--- src/rtl/sr_latch_bank.sv ---
// Clocked bank of WIDTH active-low SR cells with sticky change flags and a registered popcount.
// Optional build macro SR_LATCH_BANK_TOGGLE_EN: both inputs low toggles the cell (JK behaviour).
module sr_latch_bank #(
    parameter int                 WIDTH        = 8,
    parameter int                 SET_PRIORITY = 1,
    parameter logic [WIDTH-1:0]   RESET_VAL    = '0,
    localparam int                CNT_W        = $clog2(WIDTH + 1)
) (
    input  logic               clk,
    input  logic               rst,
    input  logic               en,
    input  logic [WIDTH-1:0]   s_n,
    input  logic [WIDTH-1:0]   r_n,
    input  logic               clr_changed,
    output logic [WIDTH-1:0]   q,
    output logic [WIDTH-1:0]   qn,
    output logic [WIDTH-1:0]   changed,
    output logic [CNT_W-1:0]   ones_cnt,
    output logic               any_set
);

    logic [WIDTH-1:0] q_next;
    logic [WIDTH-1:0] changed_next;

    function automatic logic [CNT_W-1:0] popcount(input logic [WIDTH-1:0] v);
        logic [CNT_W-1:0] c;
        c = '0;
        for (int i = 0; i < WIDTH; i++) begin
            c = c + CNT_W'(v[i]);
        end
        return c;
    endfunction

    function automatic logic both_low_value(input logic cur);
`ifdef SR_LATCH_BANK_TOGGLE_EN
        return ~cur;
`else
        return (SET_PRIORITY != 0) ? 1'b1 : cur & 1'b0;
`endif
    endfunction

    always_comb begin
        q_next = q;
        if (en) begin
            for (int i = 0; i < WIDTH; i++) begin
                case ({s_n[i], r_n[i]})
                    2'b01:   q_next[i] = 1'b1;
                    2'b10:   q_next[i] = 1'b0;
                    2'b00:   q_next[i] = both_low_value(q[i]);
                    default: q_next[i] = q[i];
                endcase
            end
        end
    end

    // A change on the same edge as a clear wins, so no event is lost.
    always_comb begin
        changed_next = (q_next ^ q) | (clr_changed ? '0 : changed);
    end

    // Stage boundary: every output is registered; statistics come from next-state q.
    always_ff @(posedge clk) begin
        if (rst) begin
            q        <= RESET_VAL;
            qn       <= ~RESET_VAL;
            changed  <= '0;
            ones_cnt <= popcount(RESET_VAL);
            any_set  <= |RESET_VAL;
        end else begin
            q        <= q_next;
            qn       <= ~q_next;
            changed  <= changed_next;
            ones_cnt <= popcount(q_next);
            any_set  <= |q_next;
        end
    end

endmodule

--- config.mk ---
export PLATFORM = ihp-sg13g2
export DESIGN_NAME = sr_latch_bank
export DESIGN_NICKNAME = d
export VERILOG_FILES = /design/src/rtl/sr_latch_bank.sv
export SDC_FILE = /design/constraint.sdc
export NUM_CORES = 1
export LEC_CHECK = 0
export BUFFER_PORTS_ARGS = -buffer_cell sg13g2_buf_2
export CAP_MARGIN = 0
export CORE_ASPECT_RATIO = 1.1
export CORE_UTILIZATION = 40
export CTS_CLUSTER_DIAMETER = 100
export DETAILED_ROUTE_END_ITERATION = 8
export GPL_TIMING_DRIVEN = 1
export MAX_ROUTING_LAYER = Metal4
export PLACE_DENSITY = 0.65
export SYNTH_ARGS = -nofsm -noshare
export SYNTH_HDL_FRONTEND = slang
export SYNTH_SLANG_ARGS = --single-unit
--- constraint.sdc ---
create_clock -name clk -period 2.5 [get_ports clk]
set_input_delay 0.25 -clock clk [delete_from_list [all_inputs] [get_ports clk]]
set_output_delay 0.25 -clock clk [all_outputs]
set_load 0.02 [all_outputs]
* After elaboration in Yosys (flattened, before gate mapping)
Index checks and enable logic that the tools add are counted.
** Storage, ports and cells
- Output and inout port bits :: 29
- Bits in registers :: 29
** Cells by class
- Mux-type cells :: 10
- Add/sub/neg operators :: 7
- Reduce and logical (&&, ||, !) cells :: 17
- Eq/ne operators :: 16
- Bitwise operators :: 3
** Operators by type and width (count)
- adder 4 x 1 -> 4 bit :: 4
- == test 2 x 1 -> 1 bit, second input constant :: 8
- == test 2 bit, second input constant :: 8
- zero test 2 bit :: 8
- 2-to-1 mux 8 bit :: 2
- case mux 1 bit (2 select lines) :: 8
- OR reduction 2 bit :: 8
- NOT 8 bit :: 1
- OR 8 bit :: 1
- OR reduction 8 bit :: 1
- XOR 8 bit :: 1
- adder 3 x 1 -> 4 bit :: 1
- adder 2 x 1 -> 3 bit :: 1
- adder 1 x 1 -> 2 bit :: 1

* Longest topological paths before layout
Gate-level depths: netlist of run 1.
- Word-level depth :: 11
- Gate-level depth with buffers :: 10
- Mapped depth without buffers :: 8

* Worst setup path after synthesis of run 1
No wires, ideal clock.
- Path kind :: input-to-reg
- Start point :: in en
- End point :: reg ones_cnt[1]
- Path slack :: 1.032 ns
- Path buffers :: 2
- Stages :: 9
- Library setup time :: 0.124 ns
- Data arrival time :: 1.344 ns
- Cells stage by stage :: buf_8 a22oi_1 buf_4 xnor2_1 xnor2_1 xnor2_1 a221oi_1 nand3_1 a21oi_2
** On the way
- Word-level cells in the longest chain between the ends :: 8
** RTL lines
- start, declared :: line 11 : input logic en,
- 2-to-1 mux 8 bit * :: line 44 : if (en) begin
- adder 1 x 1 -> 2 bit :: line 29 : c = c + CNT_W'(v[i]);
- adder 2 x 1 -> 3 bit :: line 29
- adder 3 x 1 -> 4 bit :: line 29
- adder 4 x 1 -> 4 bit (3 in a row) :: line 29
- adder 4 x 1 -> 4 bit * :: line 29
- end signal, assigned :: line 67 : ones_cnt <= popcount(RESET_VAL);
- end signal, assigned :: line 73 : ones_cnt <= popcount(q_next);
- end, declared :: line 18 : output logic [CNT_W-1:0] ones_cnt,
Mark *: on every way between the ends. The rest lies on a longest branch, timed or not.
A chain may end at the register's enable or synchronous reset.

* Worst setup path after layout of run 1
Same ends and word-level chain as after synthesis.

==> run_results.csv, run 1 <==
group,metric,value,unit
critical_path,crit_path_start,"en",
floorplan,n_tap_cell,0,
place,dp_hpwl,4.396,mm
timing,max_slew_margin,85.83,%
job,cap_viol_max_count,0,
finish,fillers,407,
timing,worstMarginPinSlew,0.3553,ns
status,status,"finished, final reports clean",
pwr,ir_worst_vdd,2.063,mV
place,port_buffers,48,
synthesis,synth_top_area_share,50.69,%
timing,fin_crit,1.818,ns
clock_network,h-tree-depth,3,
drt,ant_nets,0,
grt,antenna_found_initial,0,
finish,area_growth,26.67,%
floorplan,top_level_ports,49,
pwr,totalPowerFinal,1.104,mW
synthesis,yosys.area.top_type,"dfrbpq_1",
synthesis,synth.area.top_cells,"dfrbpq_1, a22oi_1, o21ai_1",
floorplan,num_rows,22,
floorplan,start_util,42.56,%
grt,grt_pass1_vias,1414,
synthesis,synthDistinctLibCells,26,
critical_path,setup.worst_path.start_class,"input pin",
clock_network,hold_buffers,0,
clock_network,clock_tree.buffer_depth,2,
drt,wl_per_cell,20.68,µm
clock_network,clock_sinks,29,
place,gp_congestion,0.5483,
synthesis,seq_area_frac_synth,50.69,%
finish,antenna_cells,0,
synthesis,synthCells,174,
grt,grt_pass1_wl,8.762,mm
drt,metal2Wirelength,3.191,mm
synthesis,syn-cell-area,2803,µm²
timing,post-route-period-util,72.70,%
timing,setup_tns,0,ns
drt,drt_iter0_drc,83,
critical_path,end_kind,"flop",
critical_path,worstReg2RegStart,"q[3]",
clock_network,cts_buffers,9,
min_path,min_path_type,"input pin to flop",
timing,rsz0062_at_grt,"false",
floorplan,die-height,122.8,µm
clock_network,postCtsSetupRepairBufs,0,
critical_path,worstPathArrival,1.92,ns
drt,drc,0,
min_path,hold_start,"rst",
timing,finalHoldViolCount,0,
drt,drt_first_pass_iters,4,
drt,drt-total-wl,5.398,mm
finish,drive_above_1_share,22.61,%
critical_path,crit_path_max_fanout,8,
synthesis,syn_avg_cell_area,16.11,µm²
timing,drv_fanout,0,
synthesis,synth_seq_cells,29,
clock_network,clk_latency,0.22,ns
floorplan,core,6586,µm²
timing,finalSetupViolCount,0,
floorplan,die_x,114.8,µm
finish,seq_area,1421,µm²
grt,grtUsageTotal,7.847,%
grt,grt_max_degree,9,
drt,route.metal4.wl,31,µm
finish,nets,280,
clock_network,cts_root_buf,"buf_4",
drt,vias_per_cell,5.042,
critical_path,worstPathRequired,2.60,ns
grt,grt_overflow,0,
timing,maxSlewViolCount,0,
finish,multi_input_area,1167,µm²
pwr,power_density,311.0,nW/µm²
floorplan,dieArea,14100,µm²
clock_network,path_clk_slew,0.04,ns
critical_path,worstSetupPathType,"input pin to flop",
drt,route.metal3.wl,2.174,mm
clock_network,cts_tree,"done",
clock_network,ctsResizeCount,0,
timing,fmax,550.2,MHz
timing,fin_skew,0.005642,ns
pwr,p_leak,201.6,nW
synthesis,yosysWarnings,1,
drt,vias,1316,
[through the flow]
step,hold WS (ns),worst slack (ns),util [%],cells,instance area [µm²]
floorplan,0.3669,1.032,-,202,3006
global placement,0.3179,0.5126,51.68,249,3404
detailed placement,0.3229,0.4736,51.68,249,3404
CTS,0.2030,0.7043,53.91,261,3551
global route,0.2060,0.4839,53.91,261,3551
finish,0.2055,0.6824,53.91,261,3551
[cell usage after synthesis (all sizes together)]
cell type,n
dfrbpq,29
inv,18
o21ai,16
a22oi,15
nor2,14
buf,11
nand2b,10
nand3b,8
and2,7
nor3,7
or2,7
xnor2,7
a21oi,4
nand2,4
nor2b,4
a21o,3
a221oi,3
mux2,2
nand3,2
and3,1
nand4,1
tiehi,1
[sequential cells by signal (all words and copies together) (netlist names)]
register	cells
changed	8
ones_cnt	4
q	8
qn	8
any_set	1
[critical path, cell delays in order]
cell and delay [ns]:
buf_2 0.10, buf_1 0.13, buf_1 0.15, nand2b_1 0.08, a22oi_1 0.09, buf_1 0.18
xnor2_1 0.24, xnor2_1 0.24, a221oi_1 0.24, nand3_1 0.14, a21oi_2 0.08
[placed cells by master (no fill, tap or decap), types with 2 or more instances in the layout]
master,n
a21o_1,3
o21ai_1,16
dfrbpq_1,29
nand3_1,2
buf_2,48
mux2_1,2
nand2b_1,10
a22oi_1,15
buf_4,9
or2_1,7
xnor2_1,7
inv_1,21
nor3_1,7
a21oi_1,2
tiehi,29
nand2_1,4
nor2b_1,4
buf_1,10
a21oi_2,2
nand3b_1,8
and2_1,7
a221oi_1,3
nor2_1,14
[per-layer routing]
layer | GRT usage [%] | vias up | share of wire, %
Metal4 | 0 | 0 | 0.57
Metal3 | 8.254 | 8 | 40
Metal2 | 15.20 | 556 | 59
Metal5 | - | - | 0
Metal1 | - | 752 | -
[area by class of cell]
| type | count | share of cell area, % |
|---|---|---|
| multi-input combinational | 115 | 32.86 |
| timing repair buffer | 58 | 14.31 |
| inverter | 18 | 2.759 |
| tie | 29 | 5.927 |
| clock buffer | 9 | 3.679 |
| sequential | 29 | 40.01 |
| clock inverter | 3 | 0.4599 |
[report_power, final]
group / total [mW] / switching (mW) / internal (mW)
Combinational: 0.188 / 0.109 / 0.0790
Sequential: 0.667 / 0.0101 / 0.657
Clock: 0.249 / 0.114 / 0.135
Total: 1.10 / 0.233 / 0.871
[path summary, 6_finish.rpt]
path / endpoint / slack [ns] / cells past startpoint
setup / recovery: ones_cnt[1] / 0.68 / 11
hold / removal: changed[7] / 0.21 / 2
setup reg to reg: ones_cnt[1] / 0.85 / 7
hold reg to reg: changed[0] / 0.33 / 2
[cells by family (layout without fill, tap and decap cells)]
kind of cell,Yosys count,in the layout,synth area share [%]
buf+inv,29,88,7.445
flops,29,29,50.69
compound gates,41,41,15.58
mux,2,2,1.295
simple gates,65,65,21.10
xor+xnor,7,7,3.625
other cells,1,29,0.2590
Note: power is estimated with default switching activity, not from simulation.
==> inputs of run 2 (changes only) <==
--- a/config.mk
+++ b/config.mk
@@ -13,7 +13,7 @@
 export DETAILED_ROUTE_END_ITERATION = 8
 export GPL_TIMING_DRIVEN = 1
 export MAX_ROUTING_LAYER = Metal4
-export PLACE_DENSITY = 0.65
+export PLACE_DENSITY = 0.68
 export SYNTH_ARGS = -nofsm -noshare
 export SYNTH_HDL_FRONTEND = slang
 export SYNTH_SLANG_ARGS = --single-unit
==> constraint.sdc (replaced) <==
create_clock -name clk -period 1.6 [get_ports clk]
set_input_delay 0.16 -clock clk [delete_from_list [all_inputs] [get_ports clk]]
set_output_delay 0.16 -clock clk [all_outputs]
set_load 0.02 [all_outputs]
==> run 2 against run 1 <==
Wire length increased by 3.3%. Worst hold slack worse by 0.10 ns. Sequential share of layout area is 0.50 points lower. Combinational power up 60%. Largest cell class unchanged. Global-route usage about the same.
==> run_results.csv, run 2 (same netlist as run 1, synthesis figures left out) <==
group,metric,value,unit
floorplan,die_x,114.8,µm
critical_path,reg2reg_to,"ones_cnt[1]",
min_path,hold_start,"rst",
critical_path,cpPeakStageDelay,0.22,ns
critical_path,crit_top_cell,"xnor2_1",
critical_path,cp_top_family,"XOR/XNOR gates",
floorplan,n_tap_cell,0,
timing,finalHoldViolCount,0,
timing,finalSetupViolCount,0,
clock_network,clk_latency,0.22,ns
clock_network,clock_sinks,29,
floorplan,start_util,42.56,%
floorplan,die-height,122.8,µm
finish,fillers,398,
critical_path,cpMaxStageDelayCell,"xnor2_1",
finish,multi_input_area,1167,µm²
clock_network,cts_tree,"done",
grt,grt_pass1_wl,8.589,mm
min_path,whs_endpoint,"ones_cnt[0]",
timing,fin_crit,1.416,ns
grt,antenna_found_initial,0,
clock_network,clock_tree.buffer_depth,2,
critical_path,worstReg2RegStart,"q[0]",
drt,drt_first_pass_iters,4,
floorplan,top_level_ports,49,
pwr,totalPowerFinal,1.731,mW
grt,grtUsageTotal,7.817,%
place,port_buffers,48,
floorplan,num_rows,22,
grt,grt_overflow,0,
drt,drt_iter0_drc,80,
finish,final_cell_mix,"buf_2, dfrbpq_1, tiehi",
clock_network,h-tree-depth,3,
drt,vias,1348,
min_path,min_path_type,"input pin to flop",
critical_path,setup.worst_path.start_class,"flop",
clock_network,hold_buffers,0,
timing,drv_fanout,0,
status,status,"finished, final reports clean",
pwr,power_density,481.3,nW/µm²
drt,drc,0,
floorplan,core,6586,µm²
finish,final_common_cell,"buf_2",
clock_network,cts_buffers,9,
drt,drt-total-wl,5.577,mm
timing,rsz0062_at_grt,"false",
drt,wl_per_cell,20.97,µm
timing,post-route-period-util,88.48,%
floorplan,dieArea,14100,µm²
finish,seq_area,1421,µm²
finish,reg.largest.list,"changed: 8 flops, q: 8 flops, qn: 8 flops",
job,cap_viol_max_count,0,
finish,nets,285,
clock_network,postCtsSetupRepairBufs,0,
critical_path,worstSetupPathType,"flop to flop",
timing,fmax,706.4,MHz
critical_path,crit_path_cell_trace,"a22oi_1, buf_2, xnor2_1, xnor2_1, a221oi_1, nand3_1, a21oi_2",
timing,maxSlewViolCount,0,
grt,grt_pass1_vias,1328,
critical_path,end_kind,"flop",
critical_path,crit_path_max_fanout,8,
finish,fin_util,54.60,%
clock_network,ctsResizeCount,0,
clock_network,path_clk_slew,0.04,ns
critical_path,regToRegSetupSlack,0.18,ns
pwr,p_leak,200.5,nW
finish,drive_above_1_share,24.06,%
min_path,min_path_cells,2,
finish,fin_area,3596,µm²
place,place_area,3449,µm²
drt,vias_per_cell,5.068,
grt,grt_max_degree,9,
critical_path,r2r_cells,7,
place,gp_congestion,0.5481,
timing,fin_skew,0.004336,ns
critical_path,crit_buf_inv,1,
finish,area_growth,28.28,%
critical_path,worstPathRequired,1.70,ns
critical_path,worstPathArrival,1.51,ns
drt,ant_nets,0,
timing,worstMarginPinSlew,0.2606,ns
pwr,ir_worst_vdd,4.763,mV
place,dp_hpwl,4.451,mm
finish,antenna_cells,0,
clock_network,cts_root_buf,"buf_4",
timing,worst_hold_slack,0.1019,ns
timing,max_slew_margin,89.61,%
run 2: cell types whose count changed in the layout (fill, tap and decap cells not counted):
| cell | previous run | this run |
|---|---|---|
| buf_2 | 48 | 53 |
run 2: routing by layer:
metal	GRT usage [%]	routed length, µm	vias to the layer above
Metal5	-	0	-
Metal2	15.87	3354	549
Metal3	7.624	2022	37
Metal1	-	-	762
Metal4	0	199	0
run 2: worst max-delay path by stage:
stage,startpoint,endpoint,slack [ns],cells past startpoint
after detailed placement,en,ones_cnt[1],-0.02,11
after global placement,en,ones_cnt[1],0.04,11
after CTS,q[3],ones_cnt[1],0.18,7
after floorplan,q[3],ones_cnt[1],0.20,8
final,q[0],ones_cnt[1],0.18,7
after global routing,q[3],ones_cnt[2],0.05,8
run 2: where the power goes:
| part | internal [mW] | switching (mW) | total (mW) |
|---|---|---|---|
| logic | 0.130 | 0.170 | 0.300 |
| clock network | 0.211 | 0.176 | 0.387 |
| registers | 1.03 | 0.0173 | 1.04 |
run 2: metrics by stage:
stage	setup TNS, ns	setup slack [ns]	cells
after CTS	0	0.1815	266
after detailed placement	-0.01758	-0.01758	254
after global placement	0	0.03668	254
final	0	0.1843	266
after global routing	0	0.04719	266
after floorplan	0	0.2031	202
run 2: worst reg2reg max path, stage delays in order, from the launching register on:
cell and delay (ns):
dfrbpq_1 0.20, a22oi_1 0.09, buf_2 0.14, xnor2_1 0.21
xnor2_1 0.22, a221oi_1 0.22, nand3_1 0.13, a21oi_2 0.08
run 2: cell type report:
class / instances / area share [%]
inverter: 18 / 2.725
clock buffer: 9 / 3.633
tie: 29 / 5.853
clock inverter: 3 / 0.4541
multi-input combinational: 115 / 32.44
timing repair buffer: 63 / 15.39
sequential: 29 / 39.51
==> inputs of run 3 (changes only) <==
--- a/config.mk
+++ b/config.mk
@@ -5,6 +5,7 @@
 export SDC_FILE = /design/constraint.sdc
 export NUM_CORES = 1
 export LEC_CHECK = 0
+export ABC_AREA = 1
 export BUFFER_PORTS_ARGS = -buffer_cell sg13g2_buf_2
 export CAP_MARGIN = 0
 export CORE_ASPECT_RATIO = 1.1
@@ -14,6 +15,7 @@
 export GPL_TIMING_DRIVEN = 1
 export MAX_ROUTING_LAYER = Metal4
 export PLACE_DENSITY = 0.68
+export RECOVER_POWER = 100
 export SYNTH_ARGS = -nofsm -noshare
 export SYNTH_HDL_FRONTEND = slang
 export SYNTH_SLANG_ARGS = --single-unit
==> run 3 against run 2 <==
Worst hold slack better by 0.012 ns. Combinational power hardly changed. Wire length is 1.4% lower. Global-route usage grew 0.36 points. Non-clock buffer count is 1 lower. Critical path depth rose by 8. Synthesized cell count is 4.6% higher. Critical endpoint is now ones_cnt[2]. Largest cell class unchanged.
==> run_results.csv, run 3 <==
group,metric,value,unit
timing,fmax,675.5,MHz
drt,drt_iter0_drc,67,
place,dp_cells,263,
grt,grtUsageTotal,8.180,%
grt,antenna_found_initial,0,
timing,worstMarginPinSlew,0.1637,ns
finish,fillers,395,
finish,area_growth,32.14,%
timing,drv_fanout,0,
grt,grt_pass1_wl,8.330,mm
synthesis,yosysWarnings,1,
drt,vias_per_cell,4.854,
floorplan,dieArea,13690,µm²
timing,post-route-period-util,92.52,%
timing,fin_skew,0.008831,ns
job,cap_viol_max_count,0,
drt,drc,0,
drt,route.metal3.wl,2.235,mm
drt,metal2Wirelength,3.143,mm
pwr,p_sw_share,21.72,%
clock_network,cts_root_buf,"buf_4",
finish,drive_above_1_share,28.83,%
drt,drt-total-wl,5.500,mm
timing,finalHoldViolCount,0,
pwr,ir_worst_vdd,5.045,mV
pwr,switching_power,0.3785,mW
timing,finalSetupViolCount,0,
pwr,power_density,490.8,nW/µm²
floorplan,num_rows,22,
synthesis,synthCells,182,
pwr,totalPowerFinal,1.743,mW
synthesis,yosys.area.top_type,"dfrbpq_1",
floorplan,core,6467,µm²
clock_network,clk_latency,0.22,ns
pwr,power_frac_clock,22.3,%
critical_path,crit_path_max_fanout,4,
clock_network,clock_tree.buffer_depth,2,
drt,top_layer,"Metal4",
grt,grt_max_degree,9,
synthesis,syn-cell-area,2687,µm²
synthesis,synth.area.top_cells,"dfrbpq_1, nand2_1, inv_1",
critical_path,setup.worst_path.start_class,"flop",
critical_path,end_kind,"flop",
clock_network,h-tree-depth,3,
synthesis,yosysMostFrequentCell,"nand2_1",
pwr,combPwrFrac,17.4,%
timing,max_slew_margin,93.47,%
min_path,min_path_type,"input pin to flop",
synthesis,synth_seq_cells,29,
finish,nets,300,
timing,maxSlewViolCount,0,
place,port_buffers,48,
synthesis,seq_area_frac_synth,52.87,%
drt,vias,1364,
clock_network,cts_tree,"done",
drt,wl_per_cell,19.57,µm
pwr,p_leak,194.4,nW
finish,final_cell_mix,"buf_2, nand2_1, inv_1",
drt,ant_nets,0,
grt,grt_overflow,0,
clock_network,path_clk_slew,0.04,ns
finish,antenna_cells,0,
place,gp_congestion,0.5986,
finish,reg.largest.list,"changed: 8 flops, q: 8 flops, qn: 8 flops",
floorplan,die-height,121.0,µm
synthesis,syn_avg_cell_area,14.76,µm²
grt,grt_pass1_vias,1344,
synthesis,synthFlopType,"dfrbpq_1",
synthesis,synth_top_area_share,52.87,%
floorplan,die_x,113.1,µm
synthesis,yosys-top-cells-count,"nand2_1, dfrbpq_1, inv_1, nor2_1, nand3_1",
floorplan,n_tap_cell,0,
drt,route.metal4.wl,121,µm
floorplan,start_util,41.55,%
synthesis,synthDistinctLibCells,24,
drt,drt_first_pass_iters,4,
finish,fin_cells,281,
clock_network,hold_buffers,0,
clock_network,cts_buffers,9,
pwr,seq_power_share,60.3,%
timing,fin_crit,1.480,ns
floorplan,top_level_ports,49,
critical_path,worstPathRequired,1.70,ns
clock_network,clock_sinks,29,
place,dp_hpwl,4.429,mm
status,status,"finished, final reports clean",
critical_path,worstSetupPathType,"flop to flop",
finish,final_common_cell,"buf_2",
pwr,internal_power,1.364,mW
critical_path,worstPathArrival,1.58,ns
==> run 3: changes by cell type in the layout (fill, tap and decap cells not counted), sizes merged, moves of 7 or more <==
| cell | before | now |
|---|---|---|
| nand2 | 4 | 45 |
| a22oi | 15 | 0 |
| inv | 21 | 35 |
| nand3 | 2 | 15 |
| nand2b | 10 | 1 |
| a21oi | 4 | 12 |
| or2 | 7 | 0 |
==> run 3: per-layer routing <==
metal	GRT usage [%]	vias up
Metal5	-	-
Metal4	0	0
Metal3	8.248	23
Metal2	16.27	583
Metal1	-	758
==> run 3: area by class of cell <==
type                    instances  area [µm²]  share of cell area, %
clock inverters                 3       16.33                 0.4599
multi-input cells             117        1043                  29.38
repair buffers                 62       540.7                  15.23
flip-flops and latches         29        1426                  40.16
inverters                      32       183.3                  5.161
tie cells                      29       210.5                  5.927
clock buffers                   9       130.6                  3.679
==> run 3: cell families after synthesis <==
kind of cell    after synthesis  synth area share (%)
buf+inv                      35                 8.778
compound gates               23                 8.103
simple gates                 92                 28.90
other cells                   1                0.2701
flops                        29                 52.87
xor+xnor                      2                 1.080
==> run 3: stage by stage <==
| stage | hold slack, ns | worst slack (ns) | utilization (%) | TNS [ns] | instance area, µm² |
|---|---|---|---|---|---|
| after global routing | 0.1016 | -0.05703 | 54.91 | -0.08633 | 3551 |
| after detailed placement | 0.2981 | -0.01357 | 51.54 | -0.01357 | 3333 |
| after floorplan | 0.2802 | 0.2308 | - | 0 | 2890 |
| after CTS | 0.1060 | 0.1253 | 53.82 | 0 | 3480 |
| after global placement | 0.2957 | 0.03355 | 51.54 | 0 | 3333 |
| final | 0.1144 | 0.1196 | 54.91 | 0 | 3551 |
==> run 3: timing repair <==
item	in CTS	in global routing
setup endpoints to repair	0	3
gates resized for setup	0	10
setup buffers	0	6
==> run 3: path summary, 6_finish.rpt <==
kind,to,slack (ns),cells past startpoint,start
max,ones_cnt[2],0.12,15,q[1]
min,changed[7],0.11,2,rst
max reg2reg,ones_cnt[2],0.12,15,q[1]
min reg2reg,changed[1],0.30,2,changed[1]
==> run 3: power by group through the flow <==
stage / Combinational, mW / Sequential [mW] / Clock (mW)
2_1_floorplan: 0.155 / 1.09 / 0
3_3_place_gp: 0.283 / 1.06 / 0
3_5_place_dp: 0.287 / 1.06 / 0
4_1_cts: 0.289 / 1.05 / 0.402
5_1_grt: 0.339 / 1.05 / 0.431
6_report: 0.303 / 1.05 / 0.388
==> run 3: critical path: stages (launching register included) <==
cell,delay (ns)
dfrbpq_2,0.19
inv_1,0.06
nand2_2,0.05
nand2_2,0.06
nand2_2,0.06
nand3_1,0.13
nand3_1,0.10
nand3_1,0.12
and2_2,0.14
nor2_2,0.08
inv_2,0.05
nand2_2,0.03
xnor2_1,0.11
nor2_1,0.07
nor2_1,0.07
nor2_1,0.04
